## src/rtl/memory_sequencer.sv

```systemverilog
// Memory sequencer: single-word read/write and multi-word block copy against a
// word-addressed memory with a one-cycle read latency.
module memory_sequencer #(
    parameter logic [15:0] ADDR_MAX = 16'hFFFE
) (
    input  logic        CLK,
    input  logic        Reset,
    input  logic        Start,
    input  logic [1:0]  Op,
    input  logic [15:0] AddrA,
    input  logic [15:0] AddrB,
    input  logic [15:0] WData,
    input  logic [7:0]  Count,
    output logic [15:0] MemData,
    output logic [15:0] MemAddress,
    output logic        MemoryWrite,
    output logic        MemoryRead,
    input  logic [15:0] MemOutput,
    input  logic        MemOverflow,
    output logic        Busy,
    output logic        Done,
    output logic        Error,
    output logic [15:0] RData
);

    typedef enum logic [2:0] {
        StIdle, StRdAddr, StRdWait, StWr, StCpRd, StCpWait, StCpWr, StDone
    } state_e;

    state_e      state_q, state_d;
    logic [15:0] src_q, src_d;
    logic [15:0] dst_q, dst_d;
    logic [15:0] wdata_q, wdata_d;
    logic [7:0]  cnt_q, cnt_d;
    logic [15:0] rdata_q, rdata_d;
    logic        err_q, err_d;

    logic        bad_a, bad_b, bad_next;
    logic [16:0] src_nxt, dst_nxt;

    assign bad_a = AddrA[0] | (AddrA > ADDR_MAX);
    assign bad_b = AddrB[0] | (AddrB > ADDR_MAX);

    // Carry out of the 17-bit sum flags a wrap past the top of the address space.
    assign src_nxt  = {1'b0, src_q} + 17'd2;
    assign dst_nxt  = {1'b0, dst_q} + 17'd2;
    assign bad_next = src_nxt[16] | dst_nxt[16] |
                      (src_nxt[15:0] > ADDR_MAX) | (dst_nxt[15:0] > ADDR_MAX);

    always_ff @(posedge CLK) begin
        if (Reset) begin
            state_q <= StIdle;
            src_q   <= '0;
            dst_q   <= '0;
            wdata_q <= '0;
            cnt_q   <= '0;
            rdata_q <= '0;
            err_q   <= 1'b0;
        end else begin
            state_q <= state_d;
            src_q   <= src_d;
            dst_q   <= dst_d;
            wdata_q <= wdata_d;
            cnt_q   <= cnt_d;
            rdata_q <= rdata_d;
            err_q   <= err_d;
        end
    end

    always_comb begin
        state_d     = state_q;
        src_d       = src_q;
        dst_d       = dst_q;
        wdata_d     = wdata_q;
        cnt_d       = cnt_q;
        rdata_d     = rdata_q;
        err_d       = err_q;
        MemoryRead  = 1'b0;
        MemoryWrite = 1'b0;
        MemAddress  = '0;
        MemData     = '0;

        unique case (state_q)
            StIdle: begin
                if (Start) begin
                    src_d   = AddrA;
                    dst_d   = AddrB;
                    wdata_d = WData;
                    cnt_d   = Count;
                    err_d   = 1'b0;
                    unique case (Op)
                        2'b00: begin
                            err_d   = bad_a;
                            state_d = bad_a ? StDone : StRdAddr;
                        end
                        2'b01: begin
                            err_d   = bad_b;
                            state_d = bad_b ? StDone : StWr;
                        end
                        2'b10: begin
                            err_d = bad_a | bad_b;
                            if (bad_a | bad_b || Count == 8'd0) begin
                                state_d = StDone;
                            end else begin
                                state_d = StCpRd;
                            end
                        end
                        default: begin
                            err_d   = 1'b1;
                            state_d = StDone;
                        end
                    endcase
                end
            end
            StRdAddr: begin
                MemoryRead = 1'b1;
                MemAddress = src_q;
                state_d    = StRdWait;
            end
            StRdWait: begin
                MemoryRead = 1'b1;
                MemAddress = src_q;
                rdata_d    = MemOutput;
                if (MemOverflow) err_d = 1'b1;
                state_d    = StDone;
            end
            StWr: begin
                MemoryWrite = 1'b1;
                MemAddress  = dst_q;
                MemData     = wdata_q;
                if (MemOverflow) err_d = 1'b1;
                state_d     = StDone;
            end
            StCpRd: begin
                MemoryRead = 1'b1;
                MemAddress = src_q;
                state_d    = StCpWait;
            end
            StCpWait: begin
                MemoryRead = 1'b1;
                MemAddress = src_q;
                rdata_d    = MemOutput;
                if (MemOverflow) begin
                    err_d   = 1'b1;
                    state_d = StDone;
                end else begin
                    state_d = StCpWr;
                end
            end
            StCpWr: begin
                MemoryWrite = 1'b1;
                MemAddress  = dst_q;
                MemData     = rdata_q;
                src_d       = src_nxt[15:0];
                dst_d       = dst_nxt[15:0];
                cnt_d       = cnt_q - 8'd1;
                if (MemOverflow) begin
                    err_d   = 1'b1;
                    state_d = StDone;
                end else if (cnt_q == 8'd1) begin
                    state_d = StDone;
                end else if (bad_next) begin
                    err_d   = 1'b1;
                    state_d = StDone;
                end else begin
                    state_d = StCpRd;
                end
            end
            StDone: begin
                state_d = StIdle;
            end
            default: begin
                state_d = StIdle;
            end
        endcase
    end

    assign Busy  = (state_q != StIdle);
    assign Done  = (state_q == StDone);
    assign Error = err_q;
    assign RData = rdata_q;

endmodule

```

## config.mk

```make
export PLATFORM = asap7
export DESIGN_NAME = memory_sequencer
export DESIGN_NICKNAME = d
export VERILOG_FILES = /design/src/rtl/memory_sequencer.sv
export SDC_FILE = /design/constraint.sdc
export NUM_CORES = 1
export LEC_CHECK = 0
export ABC_AREA = 1
export BUFFER_PORTS_ARGS = -buffer_cell BUFx2_ASAP7_75t_R
export CAP_MARGIN = 20
export CORE_ASPECT_RATIO = 0.7
export CORE_MARGIN = 1.5
export CORE_UTILIZATION = 38
export CORNER = BC
export CTS_BUF_LIST = BUFx8_ASAP7_75t_R
export CTS_CLUSTER_SIZE = 10
export DETAILED_ROUTE_END_ITERATION = 6
export PLACE_DENSITY = 0.65
export SYNTH_ARGS = -nofsm -noshare
export SYNTH_HDL_FRONTEND = slang
export SYNTH_SLANG_ARGS = --single-unit
```

## constraint.sdc

```tcl
# times in ps, capacitances in fF
create_clock -name CLK -period 205 [get_ports CLK]
set_input_delay 30.75 -clock CLK [delete_from_list [all_inputs] [get_ports CLK]]
set_output_delay 30.75 -clock CLK [all_outputs]
set_load 1 [all_outputs]
```

==> metrics.txt, run 1 <==
Antenna Nets Post-Route=0; Synth Instances=597; max_slew headroom=between 80% and 90%; Worst EP required=239 ps; share of layout cells above drive strength 1=52.68%; Largest stage delay, worst path=40 ps; critical path class=flip-flop to flip-flop; number of I/O pins=131; CP cell instances=BUFx6f -> NOR3x2 -> NAND3x2 -> BUFx3 -> XOR2x2 -> NAND2x1 -> NOR2x1 -> NAND2x1 -> NOR2x1 -> OAI21x1 -> AOI21x1 -> AND2x4 -> NOR2x2; Placer Congestion=0.5652; post-route cell area=94.68 um2; H-tree Lvls=3; post-synth top area share=between 30% and 40%; number of DRC markers in iteration 0=170; Synth area leaders=DFFHQNx1, OA21x2, INVx1, NAND2x1, NOR2x1; Post-Place Cells=between 800 and 900; num rows=41; RSZ-0062 raised after global routing=yes; outcome=finished with violations; final slew viol count=0; IO buf count=130; FF-to-FF End=Error; worst hold margin=~2.4 ps; die width=a little under 20 um; Starting Density=39.22%; measured slew at the worst slew-check pin=53.13 ps; Peak Freq=4358 MHz; CTS buffer count=9; Slowest cell on crit path=DFFHQNx1; most area-hungry cell type in the Yosys netlist=DFFHQNx1; Syn Nets=675; pin count of the biggest net entering global routing=46; area grow syn2layout=34.17%; register area share after synthesis=31.40%; clock slew at reported path FFs=15 ps; r2r setup slk=-24 ps; Ant. Diodes=0; cts hold-fix bufs=0; Die H=14.40 um; final net count=893; Sink Count=76; Post-synth ARST share=0%; count of final setup violators=45; fin util=a little over half; Startpoint Class=flip-flop; CP bufs+invs=2; Crit. path cell count=13; final hold viol count=0; drt total wl=2099 um; Pre-antenna DRT Iters=4; Synth cell types=33; CP startpoint=dst_q[1]; non-filler instance count after layout=902; Post-synth top cells=INVx1, DFFHQNx1, OA21x2; post-synth design cell area=between 70 and 80 um2; gr ovfl total=0; Setup crit end kind=flip-flop; Worst Setup EP=Error; Place WS=-31.39 ps; first-pass GRT wire length=3190 um; Hold Path Class=input port to flip-flop; Max Cap Viol=0; Worst path top cell family by delay=simple AND/OR/NAND/NOR gates; CTS tree=done; pwr dens=about 37000 nW/um2; CTS max path bufs=2; Lkg Pwr=65.64 nW; Avg WL per Cell=roughly 2.3 um; Arr. time, crit path=264 ps; Crit Path Max Fanout=5; total power draw=between 3 and 4 mW; Ys Warns=1; clk_skew=2.934 ps; Total GRT Usage=under 10%; Vias/cell=between 7 and 8; DR vias=about 6.4k; TNS Setup=-571.0 ps; vias in the first global route=6116; placed inst area=87.31 um2; DP Wirelength=1591 um; Tcrit/Tclk final=111.9%; Clk Latency, worst-skew pair=roughly 42 ps; Root Driver=BUFx8; Syn Area/Cell=0.1182 um2; most common cell in the netlist=INVx1; Peak supply drop=11.29 mV; Core Area=179.9 um2; main flop type after synthesis=DFFHQNx1; setup ws final=-24.46 ps; Die ar.=277.8 um2; r2r startpoint=dst_q[1]; Final min period=229.5 ps; DR DRC count=0; failing checks=negative setup slack; #FFs+latches synth=76; R2R depth=13
cell type report:
type,count,area [um2]
tap,82,2.391
inverter,101,4.549
timing repair buffer,243,21.46
clock inverter,7,0.7290
multi-input combinational,384,41.77
clock buffer,9,1.575
sequential,76,22.21
fill,951,85.25
worst reg2reg max path, stage by stage, from the launching register on:
cell	delay, ps
DFFHQNx1	40
BUFx6f	17
NOR3x2	13
NAND3x2	23
BUFx3	18
XOR2x2	20
NAND2x1	11
NOR2x1	9
NAND2x1	10
NOR2x1	14
OAI21x1	13
AOI21x1	11
AND2x4	18
NOR2x2	6
registers in the layout, indices dropped and copies added, names as in the netlist:
signal	count
Error	1
wdata_q	16
state_q	3
RData	16
dst_q	16
src_q	16
cnt_q	8
worst min-delay path by stage:
stage                   to  depth (start not counted)       from  slack, ps
2_1_floorplan   wdata_q[0]                          1   WData[0]         36
6_report        wdata_q[9]                          2   WData[9]          2
4_1_cts         wdata_q[9]                          2   WData[9]          1
3_3_place_gp      cnt_q[6]                          1   cnt_q[6]         47
5_1_grt        wdata_q[12]                          2  WData[12]        0.3
3_5_place_dp         Error                          3      Error         48
where the power goes:
part | switching, mW | internal (mW) | leakage, nW
Sequential | 0.139 | 0.916 | 12.5
Combinational | 0.967 | 1.05 | 51.2
Clock | 0.254 | 0.226 | 1.96
routing by layer:
layer / vias to the layer above / wire length, um / global-route usage (%)
M7: - / 0 / 0
M6: 0 / 0 / 0
M5: 0 / 101 / 2.841
M4: 96 / 260 / 2.947
M3: 512 / 902 / 16.42
M2: 3362 / 834 / 21.83
M1: 2473 / - / -
repair_timing:
item                                   in CTS  in global routing
resized for setup                          85                 21
setup buffers                              21                  8
pin swaps                                  25                 20
setup endpoints to repair                  39                 73
cloned                                      7                  2
endpoints found under the hold margin       0                  0
kinds of logic after synthesis:
| kind of cell | after synthesis | share of synthesized area [%] |
|---|---|---|
| flip-flops | 76 | 31.40 |
| AND/OR/NAND/NOR | 161 | 22.77 |
| buffers and inverters | 137 | 10.21 |
| AO/OA/AOI/OAI | 215 | 33.76 |
| XOR/XNOR | 8 | 1.860 |
layout by cell type, fill, tap and decap left out, types with 4 or more instances in the layout:
| master | n |
|---|---|
| BUFx3 | 115 |
| NAND3x1 | 9 |
| BUFx2 | 98 |
| INVx4 | 4 |
| AOI21x1 | 14 |
| NOR2x2 | 10 |
| NOR2x1 | 42 |
| AND2x2 | 27 |
| AO21x1 | 31 |
| BUFx8 | 9 |
| NAND2x1 | 44 |
| AND3x1 | 10 |
| OAI21x1 | 10 |
| XOR2x2 | 6 |
| INVx1 | 96 |
| AO22x2 | 12 |
| BUFx4f | 4 |
| AO22x1 | 4 |
| OA21x2 | 68 |
| OR4x1 | 4 |
| AO32x1 | 33 |
| BUFx6f | 26 |
| DFFHQNx1 | 73 |
| OA211x2 | 32 |
Power figures use the tool's default switching activity.
==> inputs of run 2 (changes only) <==
--- a/config.mk
+++ b/config.mk
@@ -15,7 +15,7 @@
 export CTS_BUF_LIST = BUFx8_ASAP7_75t_R
 export CTS_CLUSTER_SIZE = 10
 export DETAILED_ROUTE_END_ITERATION = 6
-export PLACE_DENSITY = 0.65
+export PLACE_DENSITY_LB_ADDON = 0.2
 export SYNTH_ARGS = -nofsm -noshare
 export SYNTH_HDL_FRONTEND = slang
 export SYNTH_SLANG_ARGS = --single-unit
==> run 2 against run 1 <==
Largest cell class unchanged. Largest power group unchanged. Wire length increased by 0.29%. Clock-buffer cell count grew 1. The run still ends with negative setup slack unresolved. Critical path depth fell by 6. Clock power down 4.2%. Sequential power is essentially flat. Maximum frequency about the same.
==> metrics.txt, run 2 (synthesized netlist as in run 1, its figures left out) <==
post-route cell area=94.97 um2 (+0.31%); share of layout cells above drive strength 1=53.35% (+0.67 points); gr ovfl total=0 (unchanged); final net count=894 (+0.11%); most frequent cells in the layout=BUFx3, BUFx2, INVx1; r2r startpoint=dst_q[2]; CP startpoint=state_q[0]; fin util=52.78% (+0.16 points); Clk Latency, worst-skew pair=42 ps (about the same); number of I/O pins=131 (unchanged); Arr. time, crit path=199 ps (-65 ps); Setup crit end kind=primary output; outcome=finished with violations; Largest stage delay, worst path=43 ps (+3 ps); measured slew at the worst slew-check pin=37.67 ps (-15.46 ps); CTS tree=done; pwr dens=37820 nW/um2 (+0.92%); count of final setup violators=54 (+20%); max_slew headroom=88.23% (+4.8 points); Die ar.=277.8 um2 (unchanged); Startpoint Class=flip-flop; Max Cap Viol=0 (unchanged); Die H=14.40 um (unchanged); FF-to-FF End=Error; Avg WL per Cell=2.331 um (+0.17%); setup ws final=-24.38 ps (+0.07940 ps); Worst path top cell family by delay=buffers and inverters; final slew viol count=0 (unchanged); commonest non-fill, non-tap cell in the layout=BUFx3; Place WS=-35.42 ps (-4.035 ps); CP cell instances=BUFx3 -> INVx2 -> AO21x1 -> OAI22x1 -> BUFx3 -> AO22x2 -> BUFx3; DR DRC count=0 (unchanged); Tcrit/Tclk final=111.9% (about the same); Crit. path cell count=7 (-6); Filler Cell Count=971 (+2.1%); drt total wl=2105 um (+0.29%); Final min period=229.4 ps (-0.07940 ps); Placer Congestion=0.5703 (+0.90%); Slowest cell on crit path=DFFHQNx1; Sink Count=76 (unchanged); Antenna Nets Post-Route=0 (unchanged); DP Wirelength=1557 um (-2.2%); Pre-antenna DRT Iters=4 (unchanged); Hold Crit Depth=2 (unchanged); first-pass GRT wire length=3091 um (-3.1%); Worst Setup EP=MemAddress[12]; Starting Density=39.22% (unchanged); CTS buffer count=9 (unchanged); num rows=41 (unchanged); cts hold-fix bufs=0 (unchanged); Root Driver=BUFx8; Peak supply drop=11.88 mV (+5.2%); failing checks=negative setup slack; CTS max path bufs=2 (unchanged); CP bufs+invs=4 (+2); critical path class=flip-flop to primary output; placed inst area=87.36 um2 (about the same); area grow syn2layout=34.59%; Hold Path Class=input port to flip-flop; number of DRC markers in iteration 0=107 (-37%); RSZ-0062 raised after global routing=yes; R2R depth=13 (unchanged); final hold viol count=0 (unchanged); Lkg Pwr=66.34 nW (+1.1%); clock slew at reported path FFs=13 ps (-2 ps); die width=19.29 um (unchanged); Ant. Diodes=0 (unchanged); H-tree Lvls=3 (unchanged); Total GRT Usage=8.701% (-0.28 points); Vias/cell=7.286 (+2.0%); IO buf count=130 (unchanged); clk_skew=2.416 ps (-0.5176 ps); Core Area=179.9 um2 (unchanged); critical path's most frequent cell=BUFx3; Peak Freq=4360 MHz (about the same); Crit Path Max Fanout=8 (+3); total power draw=3.592 mW (+1.2%); DR vias=6579 (+2.1%); vias in the first global route=5775 (-5.6%); pin count of the biggest net entering global routing=28 (-39%); worst hold margin=3.506 ps (+1.107 ps); Worst EP required=174 ps (-65 ps); r2r setup slk=-22 ps (+3 ps)
run 2: cell count changes in the layout (fill, tap and decap cells not counted), sizes merged:
cell and delta:
BUF +2, INV -1
run 2: report_power, final:
part / total (mW) / internal [mW] / switching [mW]
Clock: 0.460 / 0.236 / 0.225
Sequential: 1.06 / 0.917 / 0.139
Combinational: 2.08 / 1.09 / 0.983
Total: 3.59 / 2.24 / 1.35
run 2: layout make-up:
cell class / count / area [um2] / area share (%)
Clock buffer: 10 / 1.750 / 1.842
Clock inverter: 6 / 0.4666 / 0.4912
Inverter: 101 / 4.505 / 4.744
Multi-Input combinational cell: 384 / 41.84 / 44.06
Sequential cell: 76 / 22.21 / 23.38
Tap cell: 82 / 2.391 / 2.518
Timing Repair Buffer: 244 / 21.81 / 22.97
run 2: per-stage QoR:
stage	setup TNS, ps	std cells
2_1_floorplan	-79.54	597
3_3_place_gp	-80.97	852
3_5_place_dp	-93.27	852
4_1_cts	-713.9	891
5_1_grt	-999.9	903
6_report	-717.1	903
run 2: worst min path at each step:
stage | start | end | slack, ps
global route | WData[8] | wdata_q[8] | 1
floorplan | WData[0] | wdata_q[0] | 36
detailed placement | cnt_q[6] | cnt_q[6] | 47
finish | WData[13] | wdata_q[13] | 4
CTS | WData[4] | wdata_q[4] | 2
global placement | cnt_q[6] | cnt_q[6] | 48
run 2: timing repair:
action / 4_1_cts / 5_1_grt
setup endpoints to repair: 39 / 71
setup buffers: 20 / 5
pin swaps: 23 / 28
gates resized for setup: 45 / 50
cloned: 3 / 8
run 2: worst register-to-register path: stages, from the launching register on:
cell      delay, ps
DFFHQNx2         52
NOR3x2           17
NAND3x2          19
BUFx6f           18
BUFx4f           13
OAI21x1           7
NAND2x1          11
NOR2x1           12
NAND2x1          10
NOR2x1           13
OAI21x1          13
AOI21x1          11
AND2x4           18
NOR2x2            6
run 2: layer usage:
metal / vias up / routed length [um] / global-route usage, % / part of all wire [%]
M5: 0 / 99 / 2.538 / 4.7
M6: 0 / 0 / 0 / 0
M7: - / 0 / 0 / 0
M2: 3476 / 860 / 21.57 / 41
M1: 2476 / - / - / -
M3: 522 / 909 / 15.61 / 43
M4: 105 / 235 / 3.017 / 11
==> inputs of run 3 (changes only) <==
--- a/config.mk
+++ b/config.mk
@@ -16,6 +16,7 @@
 export CTS_CLUSTER_SIZE = 10
 export DETAILED_ROUTE_END_ITERATION = 6
 export PLACE_DENSITY_LB_ADDON = 0.2
+export SKIP_LAST_GASP = 1
 export SYNTH_ARGS = -nofsm -noshare
 export SYNTH_HDL_FRONTEND = slang
 export SYNTH_SLANG_ARGS = --single-unit
==> run 3 against run 2 <==
The flow still finishes with violations (negative setup slack). Clock power barely moved. Worst setup slack got worse by 0.44 ps. Die area did not move. Sequential share of layout area fell by 0.050 points. Maximum frequency fell by 0.19%. Final cell count rose by 0.89%. Design area rose by 0.21%. Wire length rose by 0.90%. Utilization rose by 0.11 points. Global-route usage barely moved. Clock skew barely moved. Critical path type unchanged. Critical endpoint is now MemAddress[0].
==> metrics.txt, run 3 (synthesized netlist as in run 1, its figures left out) <==
vias in the first global route=5794 (+0.33%); critical path class=flip-flop to primary output; Peak supply drop=12.20 mV (+2.7%); max_slew headroom=85.28% (-2.9 points); Die ar.=277.8 um2 (unchanged); CP bufs+invs=4 (unchanged); Register Area=22.21 um2 (unchanged); Root Driver=BUFx8; Filler Cell Count=974 (+0.31%); CP cell instances=BUFx3 -> INVx2 -> AO21x1 -> OAI22x1 -> BUFx2 -> AO22x1 -> BUFx2; Hold Path Class=input port to flip-flop; Largest stage delay, worst path=43 ps (about the same); r2r setup slk=-22 ps (about the same); first-pass GRT wire length=3098 um (+0.23%); DR vias=6590 (+0.17%); number of I/O pins=131 (unchanged); Max Cap Viol=0 (unchanged); Total GRT Usage=8.720% (+0.020 points); clk_skew=2.386 ps (-0.03055 ps); CTS max path bufs=2 (unchanged); area of the multi-input gates=41.67 um2 (-0.42%); fin util=52.90% (+0.11 points); clock slew at reported path FFs=13 ps (about the same); Peak Freq=4351 MHz (-0.19%); RSZ-0062 raised after global routing=yes; Lkg Pwr=66.12 nW (-0.33%); Tcrit/Tclk final=112.1% (+0.21 points); share of layout cells above drive strength 1=52.71% (-0.64 points); Starting Density=39.22% (unchanged); die width=19.29 um (unchanged); Pre-antenna DRT Iters=4 (unchanged); Placer Congestion=0.5703 (unchanged); Worst path top cell family by delay=buffers and inverters; worst hold margin=3.233 ps (-0.2734 ps); DP Wirelength=1557 um (unchanged); critical path's most frequent cell=BUFx2; Clk Latency, worst-skew pair=42 ps (about the same); Worst EP required=174 ps (about the same); Sink Count=76 (unchanged); area grow syn2layout=34.88%; Die H=14.40 um (unchanged); Setup crit end kind=primary output; Final min period=229.8 ps (+0.4355 ps); cts hold-fix bufs=0 (unchanged); Post-Place Cells=852 (unchanged); commonest non-fill, non-tap cell in the layout=BUFx2; Vias/cell=7.234 (-0.71%); Slowest cell on crit path=DFFHQNx1; count of final setup violators=54 (unchanged); outcome=finished with violations; num rows=41 (unchanged); Place WS=-35.42 ps (unchanged); number of DRC markers in iteration 0=76 (-29%); measured slew at the worst slew-check pin=47.10 ps (+9.425 ps); drt total wl=2124 um (+0.90%); final hold viol count=0 (unchanged); CTS buffer count=9 (unchanged); Antenna Nets Post-Route=0 (unchanged); failing checks=negative setup slack; IO buf count=130 (unchanged); pin count of the biggest net entering global routing=28 (unchanged); Crit Path Max Fanout=4 (-4); non-filler instance count after layout=911 (+0.89%); setup ws final=-24.81 ps (-0.4355 ps); Avg WL per Cell=2.332 um (about the same); Core Area=179.9 um2 (unchanged); pwr dens=37610 nW/um2 (-0.54%); DR DRC count=0 (unchanged); Ant. Diodes=0 (unchanged); Startpoint Class=flip-flop; Arr. time, crit path=199 ps (about the same); final net count=902 (+0.89%); final slew viol count=0 (unchanged); most frequent cells in the layout=BUFx2, BUFx3, INVx1; H-tree Lvls=3 (unchanged); gr ovfl total=0 (unchanged); CTS tree=done
run 3: power breakdown:
| group | switching [mW] | total [mW] | internal [mW] |
|---|---|---|---|
| clock network | 0.226 | 0.462 | 0.236 |
| logic | 0.977 | 2.06 | 1.09 |
| registers | 0.138 | 1.06 | 0.917 |
| total | 1.34 | 3.58 | 2.24 |
run 3: final cells by class:
| cell class | count | area share [%] |
|---|---|---|
| sequential | 76 | 23.33 |
| timing repair buffer | 252 | 23.32 |
| clock inverter | 6 | 0.4902 |
| multi-input combinational | 384 | 43.78 |
| clock buffer | 10 | 1.838 |
| inverter | 101 | 4.733 |
| tap | 82 | 2.512 |
run 3: metrics by stage:
stage          area [um2]  power [mW]  setup TNS (ps)
2_1_floorplan       70.71       2.346          -79.54
3_3_place_gp        87.36       2.840          -80.97
3_5_place_dp        87.36       2.851          -93.27
4_1_cts             92.57       3.426          -739.2
5_1_grt             95.18       3.693           -1047
6_report            95.18       3.580          -753.0
run 3: final timing paths:
kind	from	to	cells after the start
max	state_q[0]	MemAddress[0]	7
min	WData[8]	wdata_q[8]	2
max reg2reg	dst_q[2]	Error	13
min reg2reg	cnt_q[6]	cnt_q[6]	1
run 3: routing by layer:
| metal | GRT usage, % | vias to the layer above | routed length, um |
|---|---|---|---|
| M7 | 0 | - | 0 |
| M6 | 0 | 0 | 0 |
| M5 | 2.581 | 0 | 101 |
| M4 | 3.045 | 105 | 230 |
| M3 | 15.64 | 484 | 921 |
| M2 | 21.57 | 3509 | 871 |
| M1 | - | 2492 | - |
run 3: what timing repair did:
| item | CTS | global route |
|---|---|---|
| hold endpoints to repair | 0 | 0 |
| pin swaps | 15 | 16 |
| setup buffers | 20 | 13 |
| cloned | 3 | 8 |
| setup endpoints to repair | 39 | 71 |
| resized for setup | 28 | 39 |
